### config.mk
export PLATFORM = asap7
export DESIGN_NAME = syn_accum
export DESIGN_NICKNAME = d
export VERILOG_FILES = /design/src/rtl/syn_accum.sv
export SDC_FILE = /design/constraint.sdc
export NUM_CORES = 1
export LEC_CHECK = 0
export ABC_AREA = 1
export ABC_CLOCK_PERIOD_IN_PS = 735
export BUFFER_PORTS_ARGS = -buffer_cell BUFx2_ASAP7_75t_R
export CELL_PAD_IN_SITES_DETAIL_PLACEMENT = 2
export CELL_PAD_IN_SITES_GLOBAL_PLACEMENT = 2
export CORE_MARGIN = 0.5
export CORE_UTILIZATION = 41
export CORNER = WC
export CTS_CLUSTER_DIAMETER = 25
export DETAILED_ROUTE_END_ITERATION = 16
export PLACE_DENSITY = 0.87
export SETUP_SLACK_MARGIN = 5.0
export SLEW_MARGIN = 0
export SYNTH_ARGS = -nofsm -noshare
export SYNTH_HDL_FRONTEND = slang
export SYNTH_SLANG_ARGS = --single-unit
### constraint.sdc
# times in ps, capacitances in fF
create_clock -name clk -period 735 [get_ports clk]
set_clock_uncertainty 5 [all_clocks]
set_input_delay 73.5 -clock clk [delete_from_list [all_inputs] [get_ports clk]]
set_output_delay 73.5 -clock clk [all_outputs]
set_load 1 [all_outputs]
### src/rtl/syn_accum.sv
`default_nettype none
// ============================================================================
// syn_accum : serial synaptic weight accumulator feeding a LIF neuron
// Revision  : 1.0
// ============================================================================
module syn_accum #(
  parameter  int W_WID   = 8,
  parameter  int W_NUM   = 4,
  localparam int AW      = $clog2(W_NUM),
  localparam int ACC_WID = W_WID + AW + 1
) (
  input  logic                    clk,
  input  logic                    rst_n,
  input  logic                    w_we,
  input  logic [AW-1:0]           w_addr,
  input  logic signed [W_WID-1:0] w_data,
  input  logic                    in_valid,
  output logic                    in_ready,
  input  logic [W_NUM-1:0]        in_spikes,
  output logic                    out_valid,
  input  logic                    out_ready,
  output logic [7:0]              ir
);

  typedef enum logic [1:0] {IDLE = 2'd0, ACCUM = 2'd1, OUT = 2'd2} state_t;

  localparam logic [AW-1:0] LAST  = AW'(W_NUM - 1);
  localparam logic [AW:0]   NUM_C = (AW + 1)'(W_NUM);

  state_t                    state, state_nxt;
  logic signed [W_WID-1:0]   weights [W_NUM];
  logic [W_NUM-1:0]          spikes;
  logic [AW-1:0]             idx;
  logic signed [ACC_WID-1:0] acc;
  logic signed [ACC_WID-1:0] addend;
  logic signed [ACC_WID-1:0] acc_sum;
  logic signed [31:0]        sum_wide;
  logic [7:0]                sat;
  logic                      write_ok;

  // Non-power-of-2 register files silently drop writes past the last synapse.
  assign write_ok = ({1'b0, w_addr} < NUM_C);

  always_ff @(posedge clk or negedge rst_n) begin
    if (!rst_n) begin
      for (int i = 0; i < W_NUM; i++) weights[i] <= '0;
    end else if (w_we && write_ok) begin
      weights[w_addr] <= w_data;
    end
  end

  assign addend   = spikes[idx] ? {{(ACC_WID-W_WID){weights[idx][W_WID-1]}}, weights[idx]}
                                : '0;
  assign acc_sum  = acc + addend;
  assign sum_wide = {{(32-ACC_WID){acc_sum[ACC_WID-1]}}, acc_sum};

  always_comb begin
    if (sum_wide > 32'sd127)       sat = 8'h7f;
    else if (sum_wide < -32'sd128) sat = 8'h80;
    else                           sat = sum_wide[7:0];
  end

  always_ff @(posedge clk or negedge rst_n) begin
    if (!rst_n) state <= IDLE;
    else        state <= state_nxt;
  end

  always_comb begin
    state_nxt = state;
    in_ready  = 1'b0;
    out_valid = 1'b0;
    case (state)
      IDLE: begin
        in_ready = 1'b1;
        if (in_valid) state_nxt = ACCUM;
      end
      ACCUM: begin
        if (idx == LAST) state_nxt = OUT;
      end
      OUT: begin
        out_valid = 1'b1;
        if (out_ready) state_nxt = IDLE;
      end
      default: state_nxt = IDLE;
    endcase
  end

  always_ff @(posedge clk or negedge rst_n) begin
    if (!rst_n) begin
      spikes <= '0;
      acc    <= '0;
      idx    <= '0;
      ir     <= '0;
    end else begin
      case (state)
        IDLE: begin
          if (in_valid) begin
            spikes <= in_spikes;
            acc    <= '0;
            idx    <= '0;
          end
        end
        ACCUM: begin
          acc <= acc_sum;
          idx <= idx + 1'b1;
          if (idx == LAST) ir <= sat;
        end
        default: ;
      endcase
    end
  end

endmodule
`default_nettype wire

### asap7_excerpts/config.mk
# From asap7/config.mk (excerpt)
# A value set with ?= is a default, which the design's own settings replace.
export DONT_USE_CELLS          = *x1p*_ASAP7* *xp*_ASAP7*
export DONT_USE_CELLS          += SDF* ICG*
export IO_PLACER_H             ?= M4
export IO_PLACER_V             ?= M5
export MIN_ROUTING_LAYER       ?= M2
export MIN_CLK_ROUTING_LAYER   ?= M4
export MAX_ROUTING_LAYER       ?= M7
### asap7_excerpts/tech.lef
# From asap7/lef/asap7_tech_1x_201209.lef (excerpt)
LAYER M1
  TYPE ROUTING ;
  DIRECTION VERTICAL ;
  PITCH 0.036 ;
  WIDTH 0.018 ;
END M1
LAYER M2
  TYPE ROUTING ;
  DIRECTION HORIZONTAL ;
  WIDTH 0.018 ;
  PITCH 0.045 0.036 ;
END M2
LAYER M3
  TYPE ROUTING ;
  DIRECTION VERTICAL ;
  PITCH 0.036 ;
  WIDTH 0.018 ;
END M3
LAYER M4
  TYPE ROUTING ;
  DIRECTION HORIZONTAL ;
  PITCH 0.048 ;
  WIDTH 0.024 ;
END M4
LAYER M5
  TYPE ROUTING ;
  DIRECTION VERTICAL ;
  PITCH 0.048 ;
  WIDTH 0.024 ;
END M5
LAYER M6
  TYPE ROUTING ;
  DIRECTION HORIZONTAL ;
  PITCH 0.064 ;
  WIDTH 0.032 ;
END M6
LAYER M7
  TYPE ROUTING ;
  DIRECTION VERTICAL ;
  PITCH 0.064 ;
  WIDTH 0.032 ;
  TYPE ROUTING ;
  DIRECTION VERTICAL ;
END M7
# From asap7/lef/asap7sc7p5t_28_R_1x_220121a.lef (excerpt)
SITE asap7sc7p5t
  CLASS CORE ;
  SIZE 0.054 BY 0.270 ;
END asap7sc7p5t
### asap7_excerpts/setRC.tcl
# From asap7/setRC.tcl (excerpt)
# Resistance in kohm and capacitance in fF, per um of wire. Final timing uses extracted values instead.
set_layer_rc -layer M2 -resistance 4.62311E-02 -capacitance 1.84542E-01
set_layer_rc -layer M3 -resistance 3.63251E-02 -capacitance 1.53955E-01
set_layer_rc -layer M4 -resistance 2.03083E-02 -capacitance 1.89434E-01
set_layer_rc -layer M5 -resistance 1.93005E-02 -capacitance 1.71593E-01
set_layer_rc -layer M6 -resistance 1.18619E-02 -capacitance 1.76146E-01
set_layer_rc -layer M7 -resistance 1.25311E-02 -capacitance 1.47030E-01
set_wire_rc -signal -resistance 3.23151E-02 -capacitance 1.73323E-01
set_wire_rc -clock -resistance 5.13971E-02 -capacitance 1.44549E-01
### asap7_excerpts/cells.lib
/* Parts of the Liberty data used for synthesis and timing (excerpt, values as in the source). It
   holds, for a selection of cell families, the type with the most instances after synthesis of the
   first run. It also covers part of the worst setup path after synthesis of the first run. Some of
   that path's arcs have their delay table, with only the index points near the path's slews and
   loads. The other tables are samples, cut to their first index points. All files have the units
   and conditions of the first. Other cells, attributes and tables are omitted. */
/* asap7/lib/NLDM/asap7sc7p5t_AO_RVT_SS_nldm_211120.lib.gz */
library (asap7sc7p5t_AO_RVT_SS_nldm_211120) {
  delay_model : table_lookup;
  capacitive_load_unit (1,ff);
  leakage_power_unit : "1pW";
  time_unit : "1ps";
  voltage_unit : "1V";
  nom_temperature : 100;
  nom_voltage : 0.63;
  operating_conditions (PVT_0P63V_100C) {
    process : 1;
    temperature : 100;
    voltage : 0.63;
  }
  lu_table_template (delay_template_7x7_x1) {
    variable_1 : input_net_transition;
    variable_2 : total_output_net_capacitance;
  }
  cell (AOI21x1_ASAP7_75t_R) {
    area : 0.11664;
    pin (Y) {
      direction : output;
      function : "(!A1 * !B) + (!A2 * !B)";
      max_capacitance : 23.04;
      timing () {
        related_pin : "A1";
        timing_sense : negative_unate;
        timing_type : combinational;
        cell_fall (delay_template_7x7_x1) {
          index_1 ("10, 20, 40, 80");
          index_2 ("0.72, 1.44, 2.88");
          values ( \
            "12.6618, 15.9026, 22.3608", \
            "15.9777, 19.2885, 25.5205", \
            "21.0085, 25.3524, 32.6028", \
            "27.6946, 33.7085, 43.4918" \
          );
        }
      }
    }
    pin (A1) {
      direction : input;
      capacitance : 1.02945;
      rise_capacitance : 1.02081;
      fall_capacitance : 1.02945;
    }
    pin (A2) {
      direction : input;
      capacitance : 0.885352;
      rise_capacitance : 0.885352;
      fall_capacitance : 0.883103;
    }
    pin (B) {
      direction : input;
      capacitance : 1.06635;
      rise_capacitance : 1.06635;
      fall_capacitance : 1.06424;
    }
  }
}
/* asap7/lib/NLDM/asap7sc7p5t_INVBUF_RVT_SS_nldm_220122.lib.gz */
library (asap7sc7p5t_INVBUF_RVT_SS_nldm_211120) {
  lu_table_template (delay_template_7x7_x1) {
    variable_1 : input_net_transition;
    variable_2 : total_output_net_capacitance;
  }
  cell (BUFx3_ASAP7_75t_R) {
    area : 0.08748;
    pin (Y) {
      direction : output;
      function : "A";
      max_capacitance : 92.16;
      timing () {
        related_pin : "A";
        timing_sense : positive_unate;
        timing_type : combinational;
        cell_rise (delay_template_7x7_x1) {
          index_1 ("20, 40");
          index_2 ("5.76, 11.52, 23.04");
          values ( \
            "37.5719, 50.2205, 75.0318", \
            "44.2903, 56.9299, 81.7746" \
          );
        }
      }
    }
    pin (A) {
      direction : input;
      capacitance : 0.587707;
      rise_capacitance : 0.587656;
      fall_capacitance : 0.587707;
    }
  }
  cell (INVx1_ASAP7_75t_R) {
    area : 0.04374;
    leakage_power () {
      value : 707.158;
    }
    pin (Y) {
      direction : output;
      function : "!A";
      max_capacitance : 46.08;
      timing () {
        related_pin : "A";
        timing_sense : negative_unate;
        timing_type : combinational;
        cell_fall (delay_template_7x7_x1) {
          index_1 ("20, 40, 80");
          index_2 ("0.72, 1.44, 2.88");
          values ( \
            "13.3213, 17.2632, 24.2587", \
            "17.9629, 23.5335, 31.9242", \
            "24.2246, 32.2549, 44.0278" \
          );
        }
      }
    }
    pin (A) {
      direction : input;
      capacitance : 0.578766;
      rise_capacitance : 0.578766;
      fall_capacitance : 0.578112;
    }
  }
}
/* asap7/lib/NLDM/asap7sc7p5t_SEQ_RVT_SS_nldm_220123.lib */
library (asap7sc7p5t_SEQ_RVT_SS_nldm_220123) {
  lu_table_template (delay_template_7x7) {
    variable_1 : input_net_transition;
    variable_2 : total_output_net_capacitance;
  }
  power_lut_template (passive_power_template_7x1) {
    variable_1 : input_transition_time;
  }
  cell (DFFASRHQNx1_ASAP7_75t_R) {
    area : 0.37908;
    leakage_power () {
      value : 4004.39;
    }
    pin (QN) {
      direction : output;
      function : "IQN";
      max_capacitance : 46.08;
      timing () {
        related_pin : "CLK";
        timing_sense : non_unate;
        timing_type : rising_edge;
        cell_fall (delay_template_7x7) {
          index_1 ("5, 10");
          index_2 ("1.44, 2.88, 5.76");
          values ( \
            "89.6984, 103.894, 124.444", \
            "91.5516, 105.75, 126.286" \
          );
        }
      }
    }
    pin (CLK) {
      direction : input;
      capacitance : 0.433982;
      rise_capacitance : 0.433982;
      fall_capacitance : 0.433396;
      internal_power () {
        when : "(!D * !RESETN * !SETN * !QN)";
        rise_power (passive_power_template_7x1) {
          index_1 ("5, 10, 20");
          values ( \
            "0.212268, 0.210696, 0.208206" \
          );
        }
      }
    }
    pin (D) {
      direction : input;
      capacitance : 0.527811;
      rise_capacitance : 0.527811;
      fall_capacitance : 0.521693;
    }
    pin (RESETN) {
      direction : input;
      capacitance : 0.704025;
      rise_capacitance : 0.704025;
      fall_capacitance : 0.701066;
    }
    pin (SETN) {
      direction : input;
      capacitance : 1.02641;
      rise_capacitance : 1.02641;
      fall_capacitance : 1.0259;
    }
    ff (IQN,IQNN) {
      clear : "!SETN";
      clocked_on : "CLK";
      next_state : "!D";
      preset : "!RESETN";
    }
  }
}
/* asap7/lib/NLDM/asap7sc7p5t_SIMPLE_RVT_SS_nldm_211120.lib.gz */
library (asap7sc7p5t_SIMPLE_RVT_SS_nldm_211120) {
  lu_table_template (delay_template_7x7_x1) {
    variable_1 : input_net_transition;
    variable_2 : total_output_net_capacitance;
  }
  power_lut_template (power_template_7x7_x1) {
    variable_1 : input_transition_time;
    variable_2 : total_output_net_capacitance;
  }
  cell (NOR2x1_ASAP7_75t_R) {
    area : 0.08748;
    leakage_power () {
      value : 1352.53;
    }
    pin (Y) {
      direction : output;
      function : "(!A * !B)";
      max_capacitance : 46.08;
      timing () {
        related_pin : "B";
        timing_sense : negative_unate;
        timing_type : combinational;
        cell_fall (delay_template_7x7_x1) {
          index_1 ("10, 20, 40, 80");
          index_2 ("1.44, 2.88");
          values ( \
            "15.5936, 22.746", \
            "19.281, 26.4083", \
            "25.8017, 33.9297", \
            "35.2207, 46.3748" \
          );
        }
      }
      internal_power () {
        related_pin : "B";
        rise_power (power_template_7x7_x1) {
          index_1 ("5, 10");
          index_2 ("0.72, 1.44");
          values ( \
            "0.179063, 0.181669", \
            "0.174262, 0.177388" \
          );
        }
      }
    }
    pin (A) {
      direction : input;
      capacitance : 0.940205;
      rise_capacitance : 0.913092;
      fall_capacitance : 0.940205;
    }
    pin (B) {
      direction : input;
      capacitance : 0.955654;
      rise_capacitance : 0.955654;
      fall_capacitance : 0.953931;
    }
  }
}
# Cells and area after synthesis of the first run, for the excerpt's cell types
# synth_cell_usage
cell_type,n,area_um2
NOR2x1,63,5.511
DFFASRHQNx1,59,22.366
INVx1,58,2.537
AOI21x1,29,3.383
BUFx3,1,0.087
other types (26),234,25.952
total,444,59.836

# Cell delays on the worst setup path before layout of the first run
# No wires, ideal clock.
# synth_path_start
path_kind,register -> register
launch_clock_arrival_ps,0.0
# synth_arcs
cell_type,pins,edges,input_slew_ps,fanout,output_load_fF,arc_delay_ps
DFFASRHQNx1,CLK to QN,rise to fall,0.0,2,3.81,108.7
BUFx12f,A to Y,fall to fall,68.8,10,11.30,46.6
BUFx12f,A to Y,fall to fall,20.0,10,8.88,30.9
NAND2x1,A to Y,fall to rise,15.6,1,1.02,20.8
AOI21x1,A1 to Y,rise to fall,25.7,1,1.92,23.2
NOR2x2,B to Y,fall to rise,28.3,2,2.19,21.2
NOR2x1,B to Y,rise to fall,27.0,2,2.76,28.4
NAND2x2,B to Y,fall to rise,45.1,2,2.79,30.4
FAx1,B to CON,rise to fall,35.6,2,1.11,36.0
INVx1,A to Y,fall to rise,51.0,1,1.16,26.5
NOR3x1,B to Y,rise to fall,31.2,2,1.45,27.4
OAI21x1,A2 to Y,fall to rise,37.1,3,2.24,32.9
INVx1,A to Y,rise to fall,46.3,1,0.88,20.3
AOI21x1,A2 to Y,fall to rise,20.7,2,1.66,25.0
OAI21x1,A2 to Y,rise to fall,38.6,1,0.85,19.3
XOR2x2,A to Y,fall to rise,20.3,2,1.61,53.3
BUFx3,A to Y,rise to rise,21.2,10,10.07,47.4
AOI21x1,A1 to Y,rise to fall,53.5,1,1.02,25.3
OAI21x1,A1 to Y,fall to rise,33.9,1,0.53,21.8
# synth_capture
arrival_time_ps,645.6
required_ps,692.4
slack_ps,46.8

==> flow_summary_export.csv, run 1 <==
group,metric,value,unit
critical_path,reg2reg_from,"idx[0]",
timing,setup_viol,0,
grt,first_global_vias,3966,
logic_synthesis,yosys_warnings,1,
critical_path,critPathKind,"reg2reg",
timing,fin_crit,705,ps
floorplan,die-area,171,um^2
clocking,cts_buffers,9,
floorplan,start_util,0.420,
critical_path,critPathRequiredTime,790,ps
layout,utilization,0.481,
layout,layout_commonest_cell,"NOR2x1",
critical_path,arrival,760,ps
logic_synthesis,synthSimpleGateAreaFrac,0.259,
timing,max_slew.worst_pin.slew,235,ps
timing,timing.final.crit_share,0.959,
drt,wl_m4,52,um
logic_synthesis,synth_area_leader_cell,"DFFASRHQNx1",
clocking,cts-root-buf,"BUFx4",
clocking,clock_latency,93,ps
clocking,cts_tree,"built",
layout,num_antenna_cells,0,
logic_synthesis,synth_comb_area_leader,"simple AND/OR/NAND/NOR gates",
logic_synthesis,syn_inst,444,
logic_synthesis,ys_types,31,
layout,final_cell_mix,"NOR2x1, DFFASRHQNx1, TIEHIx1",
min_path,worstHoldPathType,"in2reg",
layout,drive_gt1_frac,0.255,
drt,drc,0,
drt,wl_m3,692,um
power,powerDensity,8850,mW/mm^2
logic_synthesis,synth_seq_cells,59,
clocking,htree_levels,3,
drt,dr.pass1.iters,3,
grt,grt_usage,0.0950,
floorplan,io_pins,29,
floorplan,die_y,13.1,um
min_path,whs_endpoint,"weights[25]",
drt,antenna_left,0,
timing,drv_slew,0,
critical_path,crit_path_max_fanout,6,
grt,grt_pass1_wl,1970,um
power,peakVddDrop,0.00218,V
drt,wl_m2,478,um
logic_synthesis,synthTopCellsByArea,"DFFASRHQNx1, NOR2x1, NAND2x1, OAI21x1, AOI21x1",
drt,finalWirelength,1250,um
timing,hold_viol,0,
critical_path,cp-start-kind,"flop",
job,cap_violations,0,
drt,top_layer,"M5",
floorplan,fp.dieW,13.1,um
layout,syn2layout_area_growth,14.6,%
grt,grt_max_degree,33,
floorplan,fp.coreArea,142,um^2
power,power_leakage,589,nW
clocking,clockBufferDepth,2,
timing,rsz0062_at_grt,"yes",
drt,routed-via-count,3900,
critical_path,timing.rr.end,"ir[1]",
timing,slew_headroom,0.266,
logic_synthesis,synth_xor_area_frac,0.0322,
logic_synthesis,yosys.area.top_type_share,0.374,
critical_path,reg2reg_depth,16,
run_status,status,"finished clean",
drt,viasPerCell,6.16,
power,finalPower,0.607,mW
drt,drt_iter0_markers,68,
clocking,clkTransAtPathRegs,32,ps
place,gp_congestion,0.513,
place,dp_hpwl,898,um
clocking,numClockSinks,59,
min_path,hold_depth,2,
drt,wl_per_cell,1.97,um
min_path,min_from,"w_data[1]",
layout,finalNetCount,560,
logic_synthesis,synthAdderAreaFrac,0.00341,
timing,max_freq,1.42,GHz
place,port_buffers,28,
floorplan,rows,44,
timing,holdWs,9.14,ps
logic_synthesis,netlist_area,59.8,um^2
logic_synthesis,synth.avg_cell_area,0.135,um^2
logic_synthesis,synth_compound_area_frac,0.227,
critical_path,r2r_slack,30,ps
critical_path,endpoint_kind,"flop",
logic_synthesis,ys_seq_area_frac,0.374,
grt,overflow,0,
## timing repair
item                                    4_1_cts  5_1_grt
endpoints found under the setup margin        0        8
endpoints found under the hold margin        27        4
setup buffers                                 0        8
hold buffers                                  1        4
gates resized for setup                       0       13
## cells in the mapped netlist
| master | count |
|---|---|
| NOR2x1 | 63 |
| AO32x1 | 9 |
| NAND3x1 | 4 |
| AO21x1 | 24 |
| BUFx6f | 4 |
| OR3x1 | 2 |
| XNOR2x2 | 2 |
| INVx3 | 2 |
| OAI21x1 | 38 |
| BUFx3 | 1 |
| OAI22x1 | 3 |
| NAND2x1 | 53 |
| DFFASRHQNx1 | 59 |
| NOR2x2 | 7 |
| NOR3x2 | 1 |
| BUFx12f | 4 |
| NAND2x2 | 4 |
| INVx1 | 58 |
| NAND3x2 | 3 |
| AND2x2 | 8 |
| TIEHIx1 | 1 |
| INVx2 | 4 |
| AOI22x1 | 1 |
| OA21x2 | 20 |
| FAx1 | 1 |
| AOI21x1 | 29 |
| BUFx4f | 1 |
| XOR2x2 | 10 |
| BUFx2 | 20 |
| NOR3x1 | 5 |
| AND3x1 | 3 |
## worst max-delay path by stage
stage                      start    end  slack (ps)
after detailed placement  idx[0]  ir[1]          19
after floorplan           idx[0]  ir[1]          47
final                     idx[0]  ir[1]          30
after CTS                 idx[0]  ir[1]          13
after global placement    idx[0]  ir[1]          36
after global routing      idx[0]  ir[1]          -7
## sequential cells by signal, indices dropped and copies added, names as in the netlist
| register | flops |
|---|---|
| state | 2 |
| ir | 8 |
| spikes | 4 |
| acc | 11 |
| idx | 2 |
| weights | 32 |
## per-stage QoR
| step | setup WS (ps) | TNS [ps] | area, um^2 | std cells |
|---|---|---|---|---|
| after global routing | -7.08 | -22.2 | 68.6 | 633 |
| after floorplan | 46.8 | 0 | 62.4 | 502 |
| after global placement | 36.0 | 0 | 65.0 | 601 |
| after detailed placement | 19.3 | 0 | 65.0 | 601 |
| after CTS | 13.1 | 0 | 66.9 | 618 |
| final | 30.2 | 0 | 68.6 | 633 |
## routing by layer
metal | vias up | GRT usage
M6 | 0 | 0
M3 | 112 | 0.210
M2 | 2229 | 0.201
M5 | 0 | 0.0301
M1 | 1531 | -
M7 | - | 0
M4 | 28 | 0.0177
## power by group
part	internal [mW]	switching, mW
Combinational	0.171	0.250
Clock	0.0336	0.0289
Sequential	0.102	0.0209
Total	0.306	0.300
## area by class of cell
type / instances / area, um^2
Clock buffer: 14 / 1.68
Clock inverter: 2 / 0.175
Fill cell: 936 / 73.9
Inverter: 64 / 2.93
Multi-Input combinational cell: 290 / 31.4
Sequential cell: 59 / 22.4
Tap cell: 88 / 2.57
Tie cell: 59 / 2.58
Timing Repair Buffer: 57 / 4.81
## kinds of logic after synthesis
kind of cell	count (synthesis)
AOI/OAI and AO/OA	124
xor gates and xnor gates	12
adders and majority gates	1
buffers and inverters	94
DFF	59
other	1
and+or+nand+nor	153
## worst max-delay path, stage by stage (launching register included)
cell         delay (ps)
DFFASRHQNx1         129
INVx3                43
NOR2x1               35
OAI22x1              41
NOR2x1               42
NAND2x2              29
FAx1                 36
INVx1                29
NOR3x1               31
OAI21x1              36
INVx1                22
AOI21x1              27
OAI21x1              20
XOR2x2               63
BUFx6f               36
AOI21x1              19
OAI21x1              25
No activity file was read; power rests on OpenSTA's default activity.
==> inputs of run 2 (changes only) <==
Settings changed: ABC_AREA 1 to default, CORE_UTILIZATION 41 to 42, PLACE_DENSITY 0.87 to 0.88.
==> run 2 against run 1 <==
The flow now finishes with violations (setup timing). Utilization increased by 4.2 points. Global-route usage increased by 3.1 points. Largest power group unchanged. Register-to-register slack got worse by 110 ps. Cell area increased by 4.8%. Non-clock buffer count increased by 39. Critical path type unchanged. First-iteration DRC count increased by 25%. Die area decreased by 3.1%.
==> flow_summary_export.csv, run 2 <==
group,metric,value,unit
timing,max_freq,1.23,GHz
floorplan,fp.dieW,12.9,um
layout,final_cell_mix,"BUFx2, AO21x1, DFFASRHQNx1, TIEHIx1, NOR2x1",
layout,regMostFlops,"weights",
grt,grt_max_degree,35,
logic_synthesis,ys_seq_area_frac,0.377,
grt,grt_pass1_wl,2490,um
timing,setup_viol,11,
layout,layout_commonest_cell,"BUFx2",
drt,routed-via-count,4613,
place,dp.cells,603,
clocking,clock_latency,93,ps
critical_path,critical-path-top-delay-family,"simple AND/OR/NAND/NOR gates",
logic_synthesis,synthTopCellsByArea,"DFFASRHQNx1, AO21x1, AO211x2, NOR2x1, XNOR2x2",
layout,largest_reg_flops,32,
run_status,status,"finished, violations left",
timing,slew_headroom,0.209,
floorplan,die-area,166,um^2
timing,drv_slew,0,
critical_path,crit_path_max_fanout,7,
floorplan,fp.coreArea,137,um^2
timing,max_slew.worst_pin.slew,253,ps
critical_path,path_buf_inv,5,
clocking,clockBufferDepth,2,
drt,viasPerCell,7.28,
power,peakVddDrop,0.00351,V
logic_synthesis,async_reset_ff_frac,1.00,
grt,grt_usage,0.126,
logic_synthesis,synth_seq_cells,59,
power,finalPower,0.617,mW
layout,num_antenna_cells,0,
min_path,worstHoldPathType,"in2reg",
critical_path,crit_chain,"BUFx6f > BUFx12f > NAND2x1 > OA211x2 > NOR2x1 > OR2x2 > FAx1 > BUFx3 > OA221x2 > OR3x2 > BUFx3 > NOR2x1 > OR5x1 > AND4x2 > BUFx6f > AND4x1 > OA31x2",
critical_path,cp-start-kind,"flop",
critical_path,cpPeakStageDelay,92,ps
drt,finalWirelength,1740,um
power,powerDensity,8590,mW/mm^2
floorplan,start_util,0.432,
layout,fillCellCount,884,
drt,dr.pass1.iters,2,
critical_path,critPathKind,"reg2reg",
timing,rsz0062_at_grt,"yes",
drt,wl_per_cell,2.74,um
place,dp_hpwl,1070,um
floorplan,io_pins,29,
critical_path,crit_slowest_cell,"DFFASRHQNx1",
place,port_buffers,28,
layout,syn2layout_area_growth,21.3,%
clocking,numClockSinks,59,
grt,first_global_vias,4525,
layout,reg.largest.list,"weights (32), acc (11), ir (8)",
timing,hold_viol,0,
place,gp_congestion,0.557,
logic_synthesis,syn_inst,409,
layout,drive_gt1_frac,0.401,
critical_path,endpoint_kind,"flop",
clocking,cts_tree,"built",
clocking,htree_levels,3,
logic_synthesis,synth_commonest_cells,"AO21x1, DFFASRHQNx1, NOR2x1",
logic_synthesis,yosysMostFrequentCell,"AO21x1",
clocking,cts-root-buf,"BUFx4",
logic_synthesis,synth.avg_cell_area,0.145,um^2
run_status,violations,"setup timing",
power,power_leakage,678,nW
floorplan,rows,43,
clocking,clkTransAtPathRegs,33,ps
drt,drt_iter0_markers,85,
logic_synthesis,yosys_warnings,1,
logic_synthesis,ys_types,42,
critical_path,arrival,874,ps
timing,timing.final.crit_share,1.11,
drt,antenna_left,0,
floorplan,die_y,12.9,um
job,cap_violations,0,
critical_path,critPathRequiredTime,796,ps
drt,drc,0,
logic_synthesis,synth_area_leader_cell,"DFFASRHQNx1",
layout,finalNetCount,563,
grt,overflow,0,
logic_synthesis,yosys.area.top_type_share,0.377,
timing,fin_crit,814,ps
layout,final_cells,634,
logic_synthesis,netlist_area,59.3,um^2
timing,holdWs,9.53,ps
logic_synthesis,synth_flop_cell,"DFFASRHQNx1",
timing,worst_slack,-78.5,ps
clocking,cts_buffers,9,
run 2: cell count changes after synthesis, moves of 22 or more:
cell	previous run	this run
AO21x1	24	60
NOR2x1	63	41
AOI21x1	29	3
OAI21x1	38	7
INVx1	58	29
NAND2x1	53	17
run 2: per-layer routing:
| layer | global-route usage | routed length (um) | up-vias |
|---|---|---|---|
| M5 | 0.0404 | 38 | 0 |
| M2 | 0.243 | 590 | 2702 |
| M4 | 0.0217 | 92 | 37 |
| M6 | 0 | 0 | 0 |
| M1 | - | - | 1642 |
| M7 | 0 | 0 | - |
| M3 | 0.300 | 1020 | 232 |
run 2: power breakdown:
| group | leakage (nW) | internal [mW] | total [mW] | switching [mW] |
|---|---|---|---|---|
| Combinational | 508 | 0.216 | 0.429 | 0.213 |
| Sequential | 138 | 0.0994 | 0.124 | 0.0246 |
| Clock | 32.2 | 0.0336 | 0.0633 | 0.0296 |
| Total | 678 | 0.349 | 0.617 | 0.267 |
run 2: final timing paths:
check	from	endpoint	slack [ps]	cells after the start
max in group asynchronous	rst_n	weights[3]	523	3
worst min register to register	ir[7]	ir[7]	84	1
worst max-delay path	idx[0]	ir[2]	-79	17
worst min-delay path	w_data[5]	weights[21]	10	2
worst max register to register	idx[0]	ir[2]	-79	17
min in group asynchronous	rst_n	weights[27]	18	2
run 2: metrics by stage:
stage               cell area (um^2)   util  worst slack, ps  setup TNS [ps]
finish                          71.9  0.523            -78.5            -677
global route                    71.9  0.523             -102            -929
CTS                             70.9  0.516            -65.4            -517
detailed placement              68.3  0.497            -71.6            -595
global placement                68.3  0.497            -52.7            -409
floorplan                       62.3      -            -94.8            -698
run 2: cell type report:
| cell class | instances | area (um^2) | share of cell area |
|---|---|---|---|
| Clock inverter | 3 | 0.219 | 0.00304 |
| Timing Repair Buffer | 96 | 7.83 | 0.109 |
| Multi-Input combinational cell | 287 | 33.3 | 0.463 |
| Tie cell | 59 | 2.58 | 0.0359 |
| Sequential cell | 59 | 22.4 | 0.311 |
| Clock buffer | 13 | 1.65 | 0.0229 |
| Tap cell | 86 | 2.51 | 0.0349 |
| Inverter | 31 | 1.41 | 0.0197 |
run 2: kinds of logic after synthesis:
logic type	Yosys count	share of synthesized area
buffers and inverters	62	0.0664
XOR/XNOR	18	0.0487
AO/OA/AOI/OAI	138	0.302
flip-flops	59	0.377
AND/OR/NAND/NOR	128	0.197
adder cells (fa/ha/maj)	3	0.00787
other	1	0.000738
run 2: repair_timing:
action,4_1_cts,5_1_grt
hold endpoints to repair,22,3
hold buffers,1,3
gates cloned,0,0
pin swaps,8,16
setup endpoints to repair,11,11
resized for setup,1,9
setup buffers,8,3
==> inputs of run 3 (changes only) <==
Settings changed: CELL_PAD_IN_SITES_DETAIL_PLACEMENT 2 to 0, CELL_PAD_IN_SITES_GLOBAL_PLACEMENT 2 to 1, CORE_UTILIZATION 42 to 50.
==> run 3 against run 2 <==
The flow still finishes with violations (setup timing). Sequential cell count stayed put. Highest routed layer unchanged. Utilization up 7.9 points. Combinational power shrank 9.8%. Maximum frequency is 2.9% higher. Critical path depth shrank 2. Register-to-register slack improved by 23 ps. Global-route usage down 2.2 points. Count of clock-buffer cells in the layout rose by 1. Non-clock buffer count decreased by 11. First-iteration DRC count down 15%. Cell area is 2.3% lower.
==> flow_summary_export.csv, run 3 (same netlist as run 2, synthesis figures left out) <==
group,metric,value,unit
drt,routed-via-count,4223,
clocking,numClockSinks,59,
critical_path,critPathRequiredTime,792,ps
run_status,status,"finished, violations left",
floorplan,start_util,0.508,
place,dp_hpwl,856,um
layout,utilization,0.602,
place,placed_area,67.5,um^2
critical_path,cpPeakStageDelay,95,ps
drt,wl_per_cell,1.84,um
critical_path,crit_slowest_cell,"DFFASRHQNx1",
floorplan,die-area,141,um^2
floorplan,fp.coreArea,117,um^2
min_path,worstHoldPathType,"in2reg",
run_status,violations,"setup timing",
drt,finalWirelength,1130,um
layout,num_antenna_cells,0,
job,cap_violations,0,
layout,largest_reg_flops,32,
layout,layout_commonest_cell,"BUFx2",
timing,tns,-391,ps
critical_path,path_buf_inv,4,
layout,reg.largest.list,"weights (32), acc (11), ir (8)",
timing,rsz0062_at_grt,"yes",
layout,fillCellCount,592,
timing,drv_slew,0,
timing,worst_slack,-55.3,ps
place,gp_congestion,0.583,
timing,max_slew.worst_pin.slew,241,ps
layout,finalNetCount,552,
drt,drt_iter0_markers,72,
layout,drive_gt1_frac,0.385,
layout,syn2layout_area_growth,18.5,%
floorplan,fp.dieW,11.9,um
clocking,clock_latency,93,ps
clocking,clockBufferDepth,2,
layout,post-route-cell-area,70.2,um^2
grt,overflow,0,
power,peakVddDrop,0.00592,V
clocking,cts_tree,"built",
place,port_buffers,28,
floorplan,die_y,11.9,um
clocking,clkTransAtPathRegs,33,ps
critical_path,critPathKind,"reg2reg",
timing,timing.final.crit_share,1.08,
grt,grt_usage,0.105,
drt,drc,0,
layout,multi_input_area,33.1,um^2
clocking,cts-root-buf,"BUFx4",
power,power_leakage,651,nW
timing,max_freq,1.27,GHz
critical_path,crit_path_max_fanout,12,
drt,antenna_left,0,
critical_path,cp-start-kind,"flop",
timing,fin_crit,790,ps
clocking,cts_buffers,9,
critical_path,critical-path-top-delay-family,"simple AND/OR/NAND/NOR gates",
critical_path,endpoint_kind,"flop",
grt,first_global_vias,3883,
timing,hold_viol,0,
layout,register_area,22.4,um^2
layout,final_cell_mix,"BUFx2, AO21x1, DFFASRHQNx1, TIEHIx1, NOR2x1",
floorplan,rows,40,
critical_path,crit_chain,"BUFx6f > INVx3 > AO211x2 > AND2x2 > OR2x2 > FAx1 > BUFx3 > OA221x2 > OR3x2 > OA211x2 > OAI21x1 > AND4x2 > BUFx2 > AND4x1 > OA31x2",
drt,viasPerCell,6.84,
grt,grt_pass1_wl,1820,um
timing,slew_headroom,0.248,
layout,regMostFlops,"weights",
grt,grt_max_degree,43,
power,powerDensity,8190,mW/mm^2
drt,dr.pass1.iters,2,
floorplan,io_pins,29,
clocking,htree_levels,3,
critical_path,arrival,847,ps
timing,setup_viol,9,
[run 3: worst paths after layout]
check                           cells past startpoint       from           to  slack [ps]
worst max-delay path                               15     idx[0]        ir[6]         -55
worst min-delay path                                2  w_data[2]  weights[10]           9
worst max register to register                     15     idx[0]        ir[6]         -55
worst min register to register                      1      ir[7]        ir[7]          79
max in group asynchronous                           3      rst_n   weights[6]         525
min in group asynchronous                           2      rst_n        ir[5]          22
[run 3: metal layers]
metal  wire length [um]  GRT usage  part of all wire
M7                    0          0                 0
M5                   21     0.0290             0.019
M4                   88     0.0267             0.078
M2                  407      0.231              0.36
M6                    0          0                 0
M3                  615      0.224              0.54
[run 3: metrics by stage]
stage	setup WS, ps	power (mW)	hold slack (ps)	instances
final	-55.3	0.575	8.58	617
after global routing	-69.1	0.597	3.40	617
after CTS	-55.1	0.575	1.74	612
after detailed placement	-57.7	0.505	79.8	592
after global placement	-45.8	0.500	78.0	592
after floorplan	-94.8	0.448	40.3	467
[run 3: timing repair]
action / in CTS / in global routing
setup buffers: 4 / 0
resized for setup: 1 / 0
hold buffers: 0 / 5
pin swaps: 2 / 1
endpoints found under the hold margin: 0 / 9
endpoints found under the setup margin: 11 / 11
[run 3: power by group]
part	internal, mW	switching, mW	leakage (nW)
clock network	0.0377	0.0283	35.7
logic	0.200	0.187	477
registers	0.0995	0.0220	138
[run 3: area by class of cell]
cell class	instances	area share
flip-flops and latches	59	0.318
well taps	80	0.0332
multi-input cells	287	0.471
tie cells	59	0.0367
clock buffers	14	0.0264
inverters	31	0.0199
clock inverters	2	0.00228
repair buffers	85	0.0924
[run 3: worst register-to-register path: stages, from the launching register on]
cell and delay (ps):
DFFASRHQNx1 95, BUFx6f 43, INVx3 22, AO211x2 47, AND2x2 32, OR2x2 33
FAx1 41, BUFx3 44, OA221x2 56, OR3x2 68, OA211x2 66, OAI21x1 21
AND4x2 61, BUFx2 39, AND4x1 48, OA31x2 40
